## config.mk

```make
export PLATFORM = ihp-sg13g2
export DESIGN_NAME = chip8_decode_pipe
export DESIGN_NICKNAME = d
export VERILOG_FILES = /design/src/rtl/chip8_decode_pipe.sv
export SDC_FILE = /design/constraint.sdc
export NUM_CORES = 1
export LEC_CHECK = 0
export ABC_AREA = 1
export BUFFER_PORTS_ARGS = -buffer_cell sg13g2_buf_1
export CORE_ASPECT_RATIO = 1.1
export CORE_MARGIN = 17
export CORE_UTILIZATION = 55
export CTS_CLUSTER_SIZE = 4
export DETAILED_ROUTE_END_ITERATION = 12
export PLACE_DENSITY = 0.83
export SLEW_MARGIN = 30
export SYNTH_ARGS = -nofsm -noshare
export SYNTH_HDL_FRONTEND = slang
export SYNTH_SLANG_ARGS = --single-unit
```

## constraint.sdc

```tcl
create_clock -name clk -period 4.5 [get_ports clk]
set_input_delay 0.225 -clock clk [delete_from_list [all_inputs] [get_ports clk]]
set_output_delay 0.225 -clock clk [all_outputs]
set_load 0.03 [all_outputs]
```

## src/rtl/chip8_decode_pipe.sv

```systemverilog
// rtl/chip8_decode_pipe.sv - CHIP-8 opcode decoder feeding a DEPTH-entry output FIFO.
// Optional SUPER-CHIP decoding is enabled by defining CHIP8_SCHIP_EN.
module chip8_decode_pipe #(
   parameter int ADDR_W = 12,
   parameter int DEPTH  = 2,
   parameter int OP_W   = 6,
   parameter int CNT_W  = 8
) (
   input  logic              clk,
   input  logic              rst,
   input  logic              instr_valid,
   output logic              instr_ready,
   input  logic [15:0]       instruction,
   input  logic [ADDR_W-1:0] instr_pc,
   input  logic              flush,
   output logic              op_valid,
   input  logic              op_ready,
   output logic [OP_W-1:0]   op_code,
   output logic [3:0]        op_x,
   output logic [3:0]        op_y,
   output logic [3:0]        op_nib,
   output logic [7:0]        op_val,
   output logic [ADDR_W-1:0] op_addr,
   output logic [ADDR_W-1:0] op_pc,
   output logic              op_illegal,
   output logic [CNT_W-1:0]  illegal_cnt
);

   localparam int PTR_W = (DEPTH > 1) ? $clog2(DEPTH) : 1;
   localparam int CNT_FW = $clog2(DEPTH + 1);

   // Only the low 12 bits are kept: every operand field is a slice of them.
   typedef struct packed {
      logic [OP_W-1:0]   code;
      logic              ill;
      logic [11:0]       ins;
      logic [ADDR_W-1:0] pc;
   } entry_t;

   entry_t            mem [DEPTH];
   logic [PTR_W-1:0]  rd_ptr;
   logic [PTR_W-1:0]  wr_ptr;
   logic [CNT_FW-1:0] count;
   logic [5:0]        d_code;
   logic              d_ill;
   logic              accept;
   logic              pop;
   entry_t            head;

   always_comb begin
      d_code = 6'd0;
      case (instruction[15:12])
         4'h0: begin
            if (instruction == 16'h00E0)      d_code = 6'd1;
            else if (instruction == 16'h00EE) d_code = 6'd2;
`ifdef CHIP8_SCHIP_EN
            else if (instruction[15:4] == 12'h00C) d_code = 6'd35;
            else if (instruction == 16'h00FB) d_code = 6'd36;
            else if (instruction == 16'h00FC) d_code = 6'd37;
            else if (instruction == 16'h00FD) d_code = 6'd38;
            else if (instruction == 16'h00FE) d_code = 6'd39;
            else if (instruction == 16'h00FF) d_code = 6'd40;
`endif
         end
         4'h1: d_code = 6'd3;
         4'h2: d_code = 6'd4;
         4'h3: d_code = 6'd5;
         4'h4: d_code = 6'd6;
         4'h5: if (instruction[3:0] == 4'h0) d_code = 6'd7;
         4'h6: d_code = 6'd8;
         4'h7: d_code = 6'd9;
         4'h8: begin
            if (instruction[3] == 1'b0)        d_code = 6'd10 + {3'd0, instruction[2:0]};
            else if (instruction[3:0] == 4'hE) d_code = 6'd18;
         end
         4'h9: if (instruction[3:0] == 4'h0) d_code = 6'd19;
         4'hA: d_code = 6'd20;
         4'hB: d_code = 6'd21;
         4'hC: d_code = 6'd22;
         // Dxy0 is the 16x16 SUPER-CHIP sprite; the decode is identical either way.
         4'hD: d_code = 6'd23;
         4'hE: begin
            if (instruction[7:0] == 8'h9E)      d_code = 6'd24;
            else if (instruction[7:0] == 8'hA1) d_code = 6'd25;
         end
         4'hF: begin
            case (instruction[7:0])
               8'h07:   d_code = 6'd26;
               8'h0A:   d_code = 6'd27;
               8'h15:   d_code = 6'd28;
               8'h18:   d_code = 6'd29;
               8'h1E:   d_code = 6'd30;
               8'h29:   d_code = 6'd31;
               8'h33:   d_code = 6'd32;
               8'h55:   d_code = 6'd33;
               8'h65:   d_code = 6'd34;
`ifdef CHIP8_SCHIP_EN
               8'h30:   d_code = 6'd41;
               8'h75:   d_code = 6'd42;
               8'h85:   d_code = 6'd43;
`endif
               default: d_code = 6'd0;
            endcase
         end
         default: d_code = 6'd0;
      endcase
      d_ill = (d_code == 6'd0);
   end

   function automatic logic [PTR_W-1:0] ptr_inc(input logic [PTR_W-1:0] p);
      if (p == PTR_W'(DEPTH - 1)) return '0;
      return p + 1'b1;
   endfunction

   assign instr_ready = !rst && !flush && (count < CNT_FW'(DEPTH));
   assign accept      = instr_valid && instr_ready;
   assign op_valid    = (count != '0);
   assign pop         = op_valid && op_ready;

   always_ff @(posedge clk or posedge rst) begin
      if (rst) begin
         count       <= '0;
         rd_ptr      <= '0;
         wr_ptr      <= '0;
         illegal_cnt <= '0;
         for (int i = 0; i < DEPTH; i++) mem[i] <= '0;
      end else begin
         // accept is already blocked during flush, so the counter needs no flush term.
         if (accept && d_ill && (illegal_cnt != {CNT_W{1'b1}}))
            illegal_cnt <= illegal_cnt + 1'b1;
         if (flush) begin
            count  <= '0;
            rd_ptr <= '0;
            wr_ptr <= '0;
         end else begin
            if (accept) begin
               mem[wr_ptr] <= '{code: OP_W'(d_code), ill: d_ill,
                                ins: instruction[11:0], pc: instr_pc};
               wr_ptr      <= ptr_inc(wr_ptr);
            end
            if (pop) rd_ptr <= ptr_inc(rd_ptr);
            if (accept && !pop)      count <= count + 1'b1;
            else if (!accept && pop) count <= count - 1'b1;
         end
      end
   end

   assign head       = mem[rd_ptr];
   assign op_code    = head.code;
   assign op_illegal = head.ill;
   assign op_x       = head.ins[11:8];
   assign op_y       = head.ins[7:4];
   assign op_nib     = head.ins[3:0];
   assign op_val     = head.ins[7:0];
   assign op_addr    = ADDR_W'(head.ins);
   assign op_pc      = head.pc;

endmodule

```

-- Word-level counts from Yosys, hierarchy flattened
Cells that the tools add are included.
- register bits: 74
- bits of input ports: 33
- output and inout port bits: 61
- word-level logic and storage cells: 109
- add/sub/neg operators: 6
- order comparisons: 4
- equality and inequality tests: 30
- multiplexer cells: 33
- bitwise logic cells: 3
- reduce and logical (&&, ||, !) cells: 21
- operators with widths (operator ; count):
    31-bit two-way mux ; 4
    6-bit one-hot mux with 16 select lines ; 1
    62-bit bitwise mux ; 1
    6-bit one-hot mux with 9 select lines ; 1
    4-bit == test (second input constant) ; 9
    16-bit by 8-bit == test with 1-bit output (second input constant) ; 2
    31-bit demux with 1-bit select ; 1
    5-bit two-way mux ; 5
    8-bit by 5-bit == test with 1-bit output (second input constant) ; 3
    4-bit by 3-bit == test with 1-bit output (second input constant) ; 4
    8-bit by 6-bit == test with 1-bit output (second input constant) ; 2
    8-bit by 7-bit == test with 1-bit output (second input constant) ; 2
    8-bit == test (second input constant) ; 2
    1-bit two-way mux ; 14
    2-bit two-way mux ; 5
    1-bit logical AND ; 9
    8-bit by 1-bit adder with 8-bit output (second input constant) ; 1
    4-bit by 2-bit == test with 1-bit output (second input constant) ; 2
    8-bit by 3-bit == test with 1-bit output (second input constant) ; 1
    8-bit by 4-bit == test with 1-bit output (second input constant) ; 1
    4-bit logical NOT ; 2
    8-bit != test (second input constant) ; 1
    6-bit logical NOT ; 1
    2-bit nonzero test ; 3
    other kinds (14) ; 20

-- Logic depth before layout (Yosys ltp)
Gate-level depths: netlist of the first run.
- depth after elaboration: 9
- depth in mapped cells: 16
- mapped depth without buffers: 14

-- Least setup slack after synthesis of the first run
Ideal clock, no wire load.
- kind: input to register
- start point: in flush
- end point: reg mem[28] (netlist bit)
- setup time: 0.122 ns
- arrival time: 1.308 ns
- data required time: 4.378 ns
- setup slack: 3.070 ns
- stages: 6
- path buffers: 2
- cell sequence: nor3_1 > nand2_1 > nor2b_1 > buf_2 > buf_2 > mux2_1
- longest elaborated chain between the ends: 5
- elaborated cells between the ends (all ways): 6
- those cells by class: bitwise (1); reduce/logical (5)
- RTL lines (item ; RTL line ; RTL):
    from (decl) ; 15 ; input logic flush,
    1-bit logical NOT ; 115 ; assign instr_ready = !rst && !flush && (count < CNT_FW'(DEPTH));
    1-bit logical AND (2 in a row) ; 115 ;
    1-bit logical AND ; 116 ; assign accept = instr_valid && instr_ready;
    2-bit AND reduction (no line) (*) ; n/a ;
    to (signal, indexed assignment) ; 137 ; mem[wr_ptr] <= '{code: OP_W'(d_code), ill: d_ill,
    to (decl) ; 40 ; entry_t mem [DEPTH];
Every way passes the cells marked *; elsewhere a longest branch is shown, timed or not.
A chain may end at the register's enable or synchronous reset.

-- Worst setup path after layout of the first run
- start point: reg count[1]
- end point: reg mem[48] (netlist bit)
- longest elaborated chain between the ends: 4
- RTL lines (item ; RTL line ; RTL):
    from (decl) ; 43 ; logic [CNT_FW-1:0] count;
    from (signal assigned) ; 142 ; if (accept && !pop) count <= count + 1'b1;
    from (signal assigned) ; 143 ; else if (!accept && pop) count <= count - 1'b1;
    2-bit less-than comparator ; 115 ;
    1-bit logical AND ; 115 ;
    1-bit logical AND ; 116 ;
    2-bit AND reduction (no line) ; n/a ;
Every way passes these cells.

==> run_summary.xml, run 1 <==
<?xml version="1.0" encoding="UTF-8"?>
<metrics>
  <group name="run_status">
    <metric name="run_status" unit="">finished with violations</metric>
    <metric name="failed_checks" unit="">max-fanout violations</metric>
  </group>
  <group name="drt">
    <metric name="detail_route.wirelength.metal2" unit="µm">8040</metric>
    <metric name="routed-wl-metal3" unit="µm">5910</metric>
    <metric name="drt_first_pass_iters" unit="">4</metric>
    <metric name="detailroute.wirelength.metal4" unit="µm">459</metric>
    <metric name="viasPerCell" unit="">5.75</metric>
    <metric name="finalWirelength" unit="µm">14400</metric>
    <metric name="wire_per_inst" unit="µm">22.7</metric>
    <metric name="dr.first_iter.drc_count" unit="">252</metric>
    <metric name="via_count" unit="">3654</metric>
    <metric name="route.detailed.drc" unit="">0</metric>
    <metric name="antenna_left" unit="">0</metric>
  </group>
  <group name="logic_synthesis">
    <metric name="synth_ff_type" unit="">dfrbpq_1</metric>
    <metric name="yosysSeqAreaShare" unit="%">46.6</metric>
    <metric name="synthesis.area" unit="mm²">0.00778</metric>
    <metric name="syn_area_per_cell" unit="µm²">14.8</metric>
    <metric name="synthesized_instance_count" unit="">526</metric>
    <metric name="synth-seq-cells" unit="">74</metric>
    <metric name="ys.warnings.count" unit="">1</metric>
    <metric name="yosys.cell_types.count" unit="">28</metric>
    <metric name="synth_fp_nets" unit="">559</metric>
  </group>
  <group name="die">
    <metric name="tapcell.inserted" unit="">0</metric>
    <metric name="dieArea" unit="mm²">0.0234</metric>
    <metric name="standard_cell_core_area" unit="mm²">0.0136</metric>
    <metric name="die_height" unit="µm">159</metric>
    <metric name="die_x" unit="µm">147</metric>
    <metric name="fp-row-count" unit="">32</metric>
    <metric name="i_o_pin_total" unit="">94</metric>
    <metric name="initial_util" unit="%">57.0</metric>
  </group>
  <group name="sta">
    <metric name="final.hold.worst_slack" unit="ns">0.0485</metric>
    <metric name="drv_fanout" unit="">1</metric>
    <metric name="report.final.slew_viol_count" unit="">0</metric>
    <metric name="setup_total_negative_slack" unit="ns">0</metric>
    <metric name="hold_violations" unit="">0</metric>
    <metric name="clock_skew" unit="ns">0.00753</metric>
    <metric name="minimum_clock_period_after_layout" unit="ns">1.98</metric>
    <metric name="timing_worst_slew_pin_value" unit="ns">0.265</metric>
    <metric name="report.final.setup_viol" unit="">0</metric>
    <metric name="grt_setup_unrepaired" unit="">false</metric>
    <metric name="timing.max_slew.rel_slack" unit="%">89.4</metric>
    <metric name="clock.fmax" unit="MHz">506</metric>
    <metric name="period_share" unit="%">43.9</metric>
  </group>
  <group name="global_route">
    <metric name="initial_antenna_violation_count" unit="">0</metric>
    <metric name="wire_length_of_the_first_global_routing_pass" unit="µm">23500</metric>
    <metric name="grt_overflow" unit="">0</metric>
    <metric name="pin_count_of_the_biggest_net_entering_global_routing" unit="">17</metric>
    <metric name="global_route.usage.total" unit="%">8.59</metric>
    <metric name="grt_pass1_vias" unit="">3724</metric>
  </group>
  <group name="place">
    <metric name="hpwlAfterDp" unit="µm">11600</metric>
    <metric name="placement.io_buffers" unit="">93</metric>
    <metric name="dp.cells" unit="">613</metric>
    <metric name="gpl.final_weighted_congestion" unit="">0.495</metric>
  </group>
  <group name="finish">
    <metric name="flow.area_growth_from_synthesis" unit="%">12.0</metric>
    <metric name="insertedDiodeCount" unit="">0</metric>
    <metric name="nets" unit="">665</metric>
    <metric name="finalNonFillerCells" unit="">636</metric>
    <metric name="fill_cell_count" unit="">690</metric>
    <metric name="multiInputGateArea" unit="mm²">0.00341</metric>
    <metric name="layout.area.seq" unit="mm²">0.00363</metric>
    <metric name="layout-drive-gt1-share" unit="%">11.8</metric>
  </group>
  <group name="power">
    <metric name="p_leak" unit="nW">360</metric>
    <metric name="power.density" unit="mW/mm²">272</metric>
    <metric name="vdd.ir_drop.worst" unit="µV">3050</metric>
  </group>
  <group name="worst_setup_path">
    <metric name="start_kind" unit="">register</metric>
    <metric name="critical_path.max_fanout" unit="">8</metric>
    <metric name="crit_path_end_kind" unit="">register</metric>
    <metric name="arrival_time_worst_endpoint" unit="ns">2.18</metric>
    <metric name="cp_data_required_time" unit="ns">4.70</metric>
    <metric name="crit_type" unit="">register to register</metric>
  </group>
  <group name="clocking">
    <metric name="cts_tree" unit="">done</metric>
    <metric name="post_cts_hold_buffer_count" unit="">0</metric>
    <metric name="cts.path.max_buffers" unit="">2</metric>
    <metric name="worstSkewPairLatency" unit="ns">0.33</metric>
    <metric name="tritoncts.num_buffers" unit="">17</metric>
    <metric name="cts_sinks" unit="">74</metric>
    <metric name="post-cts-setup-buffers" unit="">0</metric>
    <metric name="clk_pin_slew" unit="ns">0.03</metric>
    <metric name="clock_tree.htree_level_count" unit="">4</metric>
    <metric name="cts-resized-gates" unit="">0</metric>
    <metric name="clock_tree.root_cell" unit="">buf_4</metric>
  </group>
  <group name="run">
    <metric name="maxCapViolCount" unit="">0</metric>
  </group>
  <group name="hold_path">
    <metric name="min_path_type" unit="">primary input to register</metric>
  </group>
</metrics>
-- stage by stage --
stage / setup WS (ns) / util (%) / area [µm²] / power [mW]
after floorplan: 2.78 / - / 7780 / 1.77
after global placement: 2.60 / 60.8 / 8290 / 1.91
after detailed placement: 2.48 / 60.8 / 8290 / 1.94
after CTS: 2.55 / 63.9 / 8710 / 2.38
after global routing: 2.32 / 63.9 / 8710 / 2.48
final: 2.52 / 63.9 / 8710 / 2.37
-- synthesized netlist by cell type, types with 6 or more instances --
library cell	n	area [µm²]
inv_2	7	50.8
mux2_1	31	562
nor2_1	92	668
inv_1	34	185
nand2_2	19	207
buf_1	24	174
nor3_1	6	54.4
nor2_2	18	196
nand2_1	80	581
buf_2	14	127
o21ai_1	13	118
dfrbpq_1	74	3630
nand3_1	21	191
a21oi_1	62	562
-- power breakdown --
group,internal [mW],switching [mW]
Sequential,1.19,0.0787
Combinational,0.225,0.427
Clock,0.272,0.173
-- area by class of cell --
type | count | share of cell area, %
multi-input combinational | 363 | 39.1
timing repair buffer | 130 | 10.8
sequential | 74 | 41.6
inverter | 46 | 3.58
clock buffer | 17 | 4.50
clock inverter | 6 | 0.375
-- placed cells by master (no fill, tap or decap), drive strengths merged --
cell / Yosys / final
mux2: 31 / 31
xor2: 3 / 3
o21ai: 13 / 13
nor3: 7 / 7
a21oi: 65 / 65
dfrbpq: 74 / 74
nand2: 99 / 99
xnor2: 3 / 3
buf: 43 / 147
inv: 46 / 52
nand3: 21 / 21
nor2: 110 / 110
nand3b: 1 / 1
nand2b: 2 / 2
nor2b: 8 / 8
-- registers in the layout, indices dropped and copies added, names as in the netlist --
signal	count
mem	62
illegal_cnt	8
count	2
rd_ptr	1
wr_ptr	1
-- cells by family (layout without fill, tap and decap cells) --
logic type                Yosys count  after routing  synth area share [%]
DFF                                74             74                  46.6
and+or+nand+nor                   248            248                  26.2
AOI/OAI and AO/OA                  78             78                  9.31
xor gates and xnor gates            6              6                  1.12
muxes                              31             31                  7.23
buffers and inverters              89            199                  9.56
-- worst max-delay path: stages, from the launching register on --
cell,delay [ns]
dfrbpq_1,0.19
nor3_1,0.13
nand2_1,0.20
nor2_1,0.22
buf_1,0.18
buf_1,0.16
buf_1,0.15
buf_1,0.16
buf_1,0.16
buf_1,0.17
nor2_1,0.06
a21oi_1,0.07
-- routing by layer --
layer   up-vias  part of all wire (%)  track usage (%)
Metal5        -                     0                0
Metal4        0                   3.2                0
Metal3       90                    41             12.6
Metal2     1632                    56             22.9
Metal1     1932                     -                -
-- worst paths after layout --
path	start	end	slack [ns]	depth (start not counted)
setup / recovery	count[1]	mem[48]	2.52	11
hold / removal	flush	wr_ptr	0.05	2
setup reg to reg	count[1]	mem[48]	2.52	11
hold reg to reg	mem[50]	mem[50]	0.30	2
max in group asynchronous	rst	mem[49]	3.33	6
min in group asynchronous	rst	count[1]	0.25	2
Power figures use the tool's default switching activity.
==> run 2: changes to the inputs <==
ABC_AREA = 0   (was 1)
PLACE_DENSITY = 0.84   (was 0.83)
clock period = 1.9 ns   (was 4.5 ns; I/O delays follow)
==> run 2 against run 1 <==
- clock skew decreased by 0.0030 ns
- first-iteration DRC count shrank 35%
- the run still ends with max-fanout violations unresolved
- routed wire length decreased by 6.6%
- core utilization up 4.7 points
- critical path depth decreased by 7
- die area shrank 7.3%
- register-to-register slack got worse by 2.0 ns
- critical path type is now register to primary output
- sequential share of layout area rose by 1.8 points
- clock power is 140% higher
==> run_summary.xml, run 2 <==
<?xml version="1.0" encoding="UTF-8"?>
<metrics>
  <group name="run_status">
    <metric name="run_status" unit="">finished with violations</metric>
    <metric name="failed_checks" unit="">max-fanout violations</metric>
  </group>
  <group name="finish">
    <metric name="fill_cell_count" unit="">562</metric>
    <metric name="nets" unit="">534</metric>
    <metric name="layout-drive-gt1-share" unit="%">4.95</metric>
    <metric name="layout.cells.most_common" unit="">buf_1</metric>
    <metric name="mostFrequentLayoutCells" unit="">125 x buf_1, 74 x dfrbpq_1, 72 x mux2_1</metric>
    <metric name="top_register" unit="">mem</metric>
    <metric name="largest_reg_flops" unit="">62</metric>
    <metric name="largestRegisters" unit="">mem: 62 flops, illegal_cnt: 8 flops, count: 2 flops</metric>
    <metric name="final_util" unit="%">68.5</metric>
    <metric name="insertedDiodeCount" unit="">0</metric>
    <metric name="finalNonFillerCells" unit="">505</metric>
    <metric name="flow.area_growth_from_synthesis" unit="%">18.6</metric>
  </group>
  <group name="global_route">
    <metric name="initial_antenna_violation_count" unit="">0</metric>
    <metric name="grt_overflow" unit="">0</metric>
    <metric name="pin_count_of_the_biggest_net_entering_global_routing" unit="">17</metric>
    <metric name="global_route.usage.total" unit="%">8.65</metric>
    <metric name="grt_pass1_vias" unit="">3176</metric>
    <metric name="wire_length_of_the_first_global_routing_pass" unit="µm">21400</metric>
  </group>
  <group name="logic_synthesis">
    <metric name="synth_most_common_cell" unit="">dfrbpq_1</metric>
    <metric name="syn_area_per_cell" unit="µm²">18.8</metric>
    <metric name="yosysSeqAreaShare" unit="%">51.4</metric>
    <metric name="synth_top_cell_area_share" unit="%">51.4</metric>
    <metric name="synth_top_area_cell" unit="">dfrbpq_1</metric>
    <metric name="netlist_top_cells_count" unit="">74 x dfrbpq_1, 72 x mux2_1, 34 x buf_1, 34 x nand2_1, 32 x o21ai_1</metric>
    <metric name="synthesis.area" unit="mm²">0.00705</metric>
    <metric name="ys.warnings.count" unit="">1</metric>
    <metric name="synthesized_instance_count" unit="">374</metric>
    <metric name="synth.top_cells.by_area" unit="">dfrbpq_1 51%, mux2_1 19%, o21ai_1 4.1%, buf_1 3.5%, nand2_1 3.5%</metric>
    <metric name="synth-seq-cells" unit="">74</metric>
    <metric name="synth_ff_type" unit="">dfrbpq_1</metric>
    <metric name="yosys.cell_types.count" unit="">29</metric>
    <metric name="synth_fp_nets" unit="">407</metric>
  </group>
  <group name="clocking">
    <metric name="cts_tree" unit="">done</metric>
    <metric name="clock_tree.htree_level_count" unit="">4</metric>
    <metric name="cts.path.max_buffers" unit="">2</metric>
    <metric name="worstSkewPairLatency" unit="ns">0.33</metric>
    <metric name="clk_pin_slew" unit="ns">0.03</metric>
    <metric name="tritoncts.num_buffers" unit="">17</metric>
    <metric name="cts-resized-gates" unit="">0</metric>
    <metric name="clock_tree.root_cell" unit="">buf_4</metric>
    <metric name="post_cts_hold_buffer_count" unit="">17</metric>
    <metric name="post-cts-setup-buffers" unit="">0</metric>
    <metric name="cts_sinks" unit="">74</metric>
  </group>
  <group name="drt">
    <metric name="via_count" unit="">3162</metric>
    <metric name="drt_first_pass_iters" unit="">4</metric>
    <metric name="wire_per_inst" unit="µm">26.7</metric>
    <metric name="viasPerCell" unit="">6.26</metric>
    <metric name="route.detailed.drc" unit="">0</metric>
    <metric name="dr.first_iter.drc_count" unit="">163</metric>
    <metric name="finalWirelength" unit="µm">13500</metric>
    <metric name="antenna_left" unit="">0</metric>
  </group>
  <group name="die">
    <metric name="initial_util" unit="%">57.8</metric>
    <metric name="i_o_pin_total" unit="">94</metric>
    <metric name="dieArea" unit="mm²">0.0217</metric>
    <metric name="fp-row-count" unit="">30</metric>
    <metric name="tapcell.inserted" unit="">0</metric>
    <metric name="die_x" unit="µm">142</metric>
    <metric name="standard_cell_core_area" unit="mm²">0.0122</metric>
    <metric name="die_height" unit="µm">153</metric>
  </group>
  <group name="place">
    <metric name="placement.io_buffers" unit="">93</metric>
    <metric name="dp.cells" unit="">465</metric>
    <metric name="hpwlAfterDp" unit="µm">10300</metric>
    <metric name="gpl.final_weighted_congestion" unit="">0.497</metric>
  </group>
  <group name="worst_setup_path">
    <metric name="reg2reg_to" unit="">illegal_cnt[4]</metric>
    <metric name="timing.reg2reg.setup_slack" unit="ns">0.53</metric>
    <metric name="crit_path_frequent_cell" unit="">buf_1</metric>
    <metric name="worst_path_max_delay_cell" unit="">buf_1</metric>
    <metric name="max_stage_delay" unit="ns">0.25</metric>
    <metric name="start_kind" unit="">register</metric>
    <metric name="crit_chain" unit="">buf_1 &gt; buf_1 &gt; mux2_1 &gt; buf_1</metric>
    <metric name="cpLargestDelayFamily" unit="">buffers and inverters</metric>
    <metric name="r2r_start" unit="">count[1]</metric>
    <metric name="crit_path_end_kind" unit="">primary output</metric>
    <metric name="arrival_time_worst_endpoint" unit="ns">1.38</metric>
    <metric name="length_in_cells_of_the_worst_reg_to_reg_path" unit="">7</metric>
    <metric name="worst-path-buf-inv" unit="">3</metric>
    <metric name="cp_data_required_time" unit="ns">1.80</metric>
    <metric name="critical_path.max_fanout" unit="">8</metric>
    <metric name="crit_type" unit="">register to primary output</metric>
  </group>
  <group name="sta">
    <metric name="timing.max_slew.rel_slack" unit="%">86.3</metric>
    <metric name="grt_setup_unrepaired" unit="">false</metric>
    <metric name="clock.fmax" unit="MHz">679</metric>
    <metric name="clock_skew" unit="ns">0.00449</metric>
    <metric name="hold_violations" unit="">0</metric>
    <metric name="report.final.setup_viol" unit="">0</metric>
    <metric name="setup_total_negative_slack" unit="ns">0</metric>
    <metric name="period_share" unit="%">77.6</metric>
    <metric name="report.final.slew_viol_count" unit="">0</metric>
    <metric name="minimum_clock_period_after_layout" unit="ns">1.47</metric>
    <metric name="timing_worst_slew_pin_value" unit="ns">0.344</metric>
    <metric name="drv_fanout" unit="">1</metric>
  </group>
  <group name="power">
    <metric name="power_switching_share" unit="%">22.8</metric>
    <metric name="power.share.combinational" unit="%">18.8</metric>
    <metric name="internal_power" unit="mW">3.43</metric>
    <metric name="p_leak" unit="nW">297</metric>
    <metric name="net-switching-power" unit="mW">1.01</metric>
    <metric name="pwr-share-seq" unit="%">57.7</metric>
    <metric name="vdd.ir_drop.worst" unit="µV">6510</metric>
    <metric name="power.density" unit="mW/mm²">532</metric>
    <metric name="power.share.clock" unit="%">23.6</metric>
  </group>
  <group name="hold_path">
    <metric name="number_of_cells_on_the_worst_hold_path" unit="">2</metric>
    <metric name="min_from" unit="">instruction[5]</metric>
    <metric name="min_path_type" unit="">primary input to register</metric>
    <metric name="worst_hold_path.endpoint" unit="">mem[48]</metric>
  </group>
  <group name="run">
    <metric name="maxCapViolCount" unit="">0</metric>
  </group>
</metrics>
-- run 2: cell count changes after synthesis, moves of 9 or more --
cell / change
nand2_1: -46
nor2_1: -75
a21oi_1: -53
nand2b_1: +9
mux2_1: +41
inv_1: -24
o21ai_1: +19
buf_2: -14
buf_1: +10
nor2_2: -18
nor4_1: +10
nand3_1: -14
nand2_2: -19
nand4_1: +11
-- run 2: cell type report --
type / instances / area [µm²] / area share (%)
timing repair buffer: 147 / 1250 / 15.0
multi-input combinational: 251 / 3000 / 35.9
sequential: 74 / 3630 / 43.4
inverter: 10 / 54.4 / 0.651
clock inverter: 6 / 32.7 / 0.391
clock buffer: 17 / 392 / 4.69
-- run 2: cell families (layout without fill, tap and decap cells) --
kind of cell / Yosys count / after routing / share of synthesized area (%)
AOI/OAI and AO/OA: 46 / 46 / 6.15
buffers and inverters: 49 / 180 / 6.00
xor gates and xnor gates: 12 / 12 / 2.47
DFF: 74 / 74 / 51.4
and+or+nand+nor: 121 / 121 / 15.4
muxes: 72 / 72 / 18.5
-- run 2: worst max-delay path by stage --
stage | start | end | slack, ns | cells past startpoint
CTS | rd_ptr | op_addr[0] | 0.40 | 4
global route | rd_ptr | op_addr[0] | 0.31 | 4
finish | rd_ptr | op_addr[0] | 0.43 | 4
floorplan | rst | count[0] | 0.31 | 1
detailed placement | instruction[3] | illegal_cnt[5] | 0.24 | 9
global placement | instruction[1] | illegal_cnt[5] | 0.32 | 9
-- run 2: power groups by stage --
stage                     sequential, mW  combinational, mW  clock [mW]
after floorplan                     2.58              0.602           0
after global placement              2.57              0.796           0
after detailed placement            2.58              0.811           0
after CTS                           2.56              0.838        1.07
after global routing                2.59              0.899        1.13
final                               2.56              0.833        1.05
-- run 2: stage by stage --
step | hold WS (ns) | setup slack, ns | cell area, µm² | total power [mW]
floorplan | 0.148 | 0.309 | 7050 | 3.18
global placement | 0.271 | 0.324 | 7650 | 3.37
detailed placement | 0.276 | 0.238 | 7650 | 3.39
CTS | 0.0343 | 0.404 | 8360 | 4.47
global route | 0.0427 | 0.313 | 8360 | 4.61
finish | 0.0466 | 0.426 | 8360 | 4.44
-- run 2: per-layer routing --
metal | global-route usage (%) | vias up | wire, µm
Metal1 | - | 1615 | -
Metal3 | 12.1 | 90 | 5370
Metal5 | 0 | - | 0
Metal2 | 23.6 | 1457 | 7570
Metal4 | 0.145 | 0 | 521
==> run 3: changes to the inputs <==
clock period = 1.45 ns   (was 1.9 ns; I/O delays follow)
==> run 3 against run 2 <==
- the run still ends with max-fanout violations unresolved
- first-iteration DRC count increased by 1.8%
- flip-flop and latch count unchanged
- critical path type is now primary input to register
- final area is 2.1% higher
- critical path depth is 6 higher
==> run_summary.xml, run 3 (synthesized netlist as in run 2, its figures left out) <==
<?xml version="1.0" encoding="UTF-8"?>
<metrics>
  <group name="run_status">
    <metric name="run_status" unit="">finished with violations</metric>
    <metric name="failed_checks" unit="">max-fanout violations</metric>
  </group>
  <group name="die">
    <metric name="initial_util" unit="%">57.8</metric>
    <metric name="fp-row-count" unit="">30</metric>
    <metric name="standard_cell_core_area" unit="mm²">0.0122</metric>
    <metric name="die_x" unit="µm">142</metric>
    <metric name="dieArea" unit="mm²">0.0217</metric>
    <metric name="die_height" unit="µm">153</metric>
    <metric name="i_o_pin_total" unit="">94</metric>
    <metric name="tapcell.inserted" unit="">0</metric>
  </group>
  <group name="finish">
    <metric name="stdcell_area" unit="mm²">0.00853</metric>
    <metric name="mostFrequentLayoutCells" unit="">132 x buf_1, 73 x dfrbpq_1, 72 x mux2_1</metric>
    <metric name="finalNonFillerCells" unit="">519</metric>
    <metric name="largestRegisters" unit="">mem: 62 flops, illegal_cnt: 8 flops, count: 2 flops</metric>
    <metric name="nets" unit="">548</metric>
    <metric name="flow.area_growth_from_synthesis" unit="%">21.0</metric>
    <metric name="layout.area.seq" unit="mm²">0.00363</metric>
    <metric name="layout-drive-gt1-share" unit="%">6.36</metric>
    <metric name="fill_cell_count" unit="">540</metric>
    <metric name="multiInputGateArea" unit="mm²">0.00301</metric>
    <metric name="largest_reg_flops" unit="">62</metric>
    <metric name="final_util" unit="%">70.0</metric>
    <metric name="insertedDiodeCount" unit="">0</metric>
    <metric name="top_register" unit="">mem</metric>
    <metric name="layout.cells.most_common" unit="">buf_1</metric>
  </group>
  <group name="worst_setup_path">
    <metric name="length_in_cells_of_the_worst_reg_to_reg_path" unit="">6</metric>
    <metric name="max_stage_delay" unit="ns">0.35</metric>
    <metric name="start_kind" unit="">primary input</metric>
    <metric name="crit_path_frequent_cell" unit="">nand4_1</metric>
    <metric name="arrival_time_worst_endpoint" unit="ns">1.52</metric>
    <metric name="crit_type" unit="">primary input to register</metric>
    <metric name="crit_path_end_kind" unit="">register</metric>
    <metric name="crit_chain" unit="">dlygate4sd3_1 &gt; buf_1 &gt; nor2_1 &gt; nand4_1 &gt; a21oi_1 &gt; nand3b_1 &gt; nor4_2 &gt; buf_8 &gt; nand4_1 &gt; xnor2_1</metric>
    <metric name="timing.reg2reg.setup_slack" unit="ns">0.20</metric>
    <metric name="critical_path.max_fanout" unit="">8</metric>
    <metric name="worst_path_max_delay_cell" unit="">dlygate4sd3_1</metric>
    <metric name="reg2reg_to" unit="">mem[26]</metric>
    <metric name="r2r_start" unit="">count[1]</metric>
    <metric name="cp_data_required_time" unit="ns">1.66</metric>
  </group>
  <group name="power">
    <metric name="p_leak" unit="nW">290</metric>
    <metric name="vdd.ir_drop.worst" unit="µV">14100</metric>
    <metric name="p_total" unit="mW">5.85</metric>
    <metric name="power.density" unit="mW/mm²">685</metric>
  </group>
  <group name="global_route">
    <metric name="initial_antenna_violation_count" unit="">0</metric>
    <metric name="grt_pass1_vias" unit="">3241</metric>
    <metric name="grt_overflow" unit="">0</metric>
    <metric name="wire_length_of_the_first_global_routing_pass" unit="µm">21600</metric>
    <metric name="pin_count_of_the_biggest_net_entering_global_routing" unit="">17</metric>
    <metric name="global_route.usage.total" unit="%">8.72</metric>
  </group>
  <group name="hold_path">
    <metric name="worst_hold_path.endpoint" unit="">rd_ptr</metric>
    <metric name="number_of_cells_on_the_worst_hold_path" unit="">4</metric>
    <metric name="min_path_type" unit="">primary input to register</metric>
    <metric name="min_from" unit="">op_ready</metric>
  </group>
  <group name="sta">
    <metric name="clock.fmax" unit="MHz">761</metric>
    <metric name="timing_worst_slew_pin_value" unit="ns">0.290</metric>
    <metric name="drv_fanout" unit="">1</metric>
    <metric name="layout_setup_ws" unit="ns">0.136</metric>
    <metric name="timing.max_slew.rel_slack" unit="%">88.4</metric>
    <metric name="grt_setup_unrepaired" unit="">false</metric>
    <metric name="minimum_clock_period_after_layout" unit="ns">1.31</metric>
    <metric name="setup_total_negative_slack" unit="ns">0</metric>
    <metric name="final.hold.worst_slack" unit="ns">0.0227</metric>
    <metric name="hold_violations" unit="">0</metric>
    <metric name="report.final.setup_viol" unit="">0</metric>
    <metric name="clock_skew" unit="ns">0.00299</metric>
    <metric name="period_share" unit="%">90.6</metric>
    <metric name="report.final.slew_viol_count" unit="">0</metric>
  </group>
  <group name="clocking">
    <metric name="cts_sinks" unit="">74</metric>
    <metric name="clock_tree.htree_level_count" unit="">4</metric>
    <metric name="clk_pin_slew" unit="ns">0.03</metric>
    <metric name="post-cts-setup-buffers" unit="">0</metric>
    <metric name="cts.path.max_buffers" unit="">2</metric>
    <metric name="clock_tree.root_cell" unit="">buf_4</metric>
    <metric name="cts_tree" unit="">done</metric>
    <metric name="tritoncts.num_buffers" unit="">17</metric>
    <metric name="worstSkewPairLatency" unit="ns">0.33</metric>
  </group>
  <group name="drt">
    <metric name="drt_first_pass_iters" unit="">4</metric>
    <metric name="antenna_left" unit="">0</metric>
    <metric name="detail_route.wirelength.metal2" unit="µm">7620</metric>
    <metric name="via_count" unit="">3154</metric>
    <metric name="wire_per_inst" unit="µm">26.0</metric>
    <metric name="routed-wl-metal3" unit="µm">5500</metric>
    <metric name="dr.first_iter.drc_count" unit="">166</metric>
    <metric name="viasPerCell" unit="">6.08</metric>
    <metric name="route.detailed.drc" unit="">0</metric>
    <metric name="finalWirelength" unit="µm">13500</metric>
    <metric name="detailroute.wirelength.metal4" unit="µm">394</metric>
  </group>
  <group name="run">
    <metric name="maxCapViolCount" unit="">0</metric>
  </group>
  <group name="place">
    <metric name="placedInstanceArea" unit="mm²">0.00779</metric>
    <metric name="gpl.final_weighted_congestion" unit="">0.494</metric>
    <metric name="dp_worst_setup_slack" unit="ns">0.0185</metric>
    <metric name="placement.io_buffers" unit="">93</metric>
    <metric name="hpwlAfterDp" unit="µm">10700</metric>
    <metric name="dp.cells" unit="">477</metric>
  </group>
</metrics>
==> run 3: changes by cell type in the layout (fill, tap and decap cells not counted), moves of 2 or more <==
cell and delta:
buf_2 +4, buf_1 +7, buf_8 +3, buf_4 -2
dlygate4sd3_1 +2
==> run 3: final cells by class <==
class	instances	share of cell area (%)
Inverter	10	0.659
Sequential cell	74	42.5
Timing Repair Buffer	161	16.6
Multi-Input combinational cell	251	35.3
Clock buffer	17	4.59
Clock inverter	6	0.383
==> run 3: critical path, delay by kind of cell <==
kind | cells | cell delay (ns)
and+or+nand+nor | 5 | 0.67
AOI/OAI and AO/OA | 1 | 0.09
buffers and inverters | 3 | 0.58
xor gates and xnor gates | 1 | 0.12
==> run 3: how the worst max path moves through the flow <==
| stage | depth (start not counted) | to | startpoint | slack (ns) |
|---|---|---|---|---|
| floorplan | 7 | illegal_cnt[4] | count[1] | 0.15 |
| global placement | 9 | illegal_cnt[1] | instruction[12] | 0.06 |
| detailed placement | 10 | illegal_cnt[5] | instruction[3] | 0.02 |
| CTS | 3 | op_x[3] | rd_ptr | 0.03 |
| global route | 10 | illegal_cnt[4] | instruction[10] | 0.03 |
| finish | 10 | illegal_cnt[4] | instruction[8] | 0.14 |
==> run 3: report_power, final <==
| part | total [mW] | switching, mW | internal (mW) |
|---|---|---|---|
| Combinational | 1.11 | 0.671 | 0.440 |
| Clock | 1.38 | 0.532 | 0.843 |
| Sequential | 3.36 | 0.132 | 3.23 |
| Total | 5.85 | 1.34 | 4.51 |
==> run 3: per-layer routing <==
layer | vias up | global-route usage (%) | share of wire (%)
Metal3 | 94 | 12.4 | 41
Metal2 | 1411 | 23.6 | 56
Metal5 | - | 0 | 0
Metal4 | 0 | 0 | 2.9
Metal1 | 1649 | - | -
==> run 3: timing repair <==
action / 4_1_cts / 5_1_grt
hold endpoints to repair: 38 / 2
hold buffers: 18 / 1
gates resized for setup: 0 / 1
setup endpoints to repair: 0 / 26
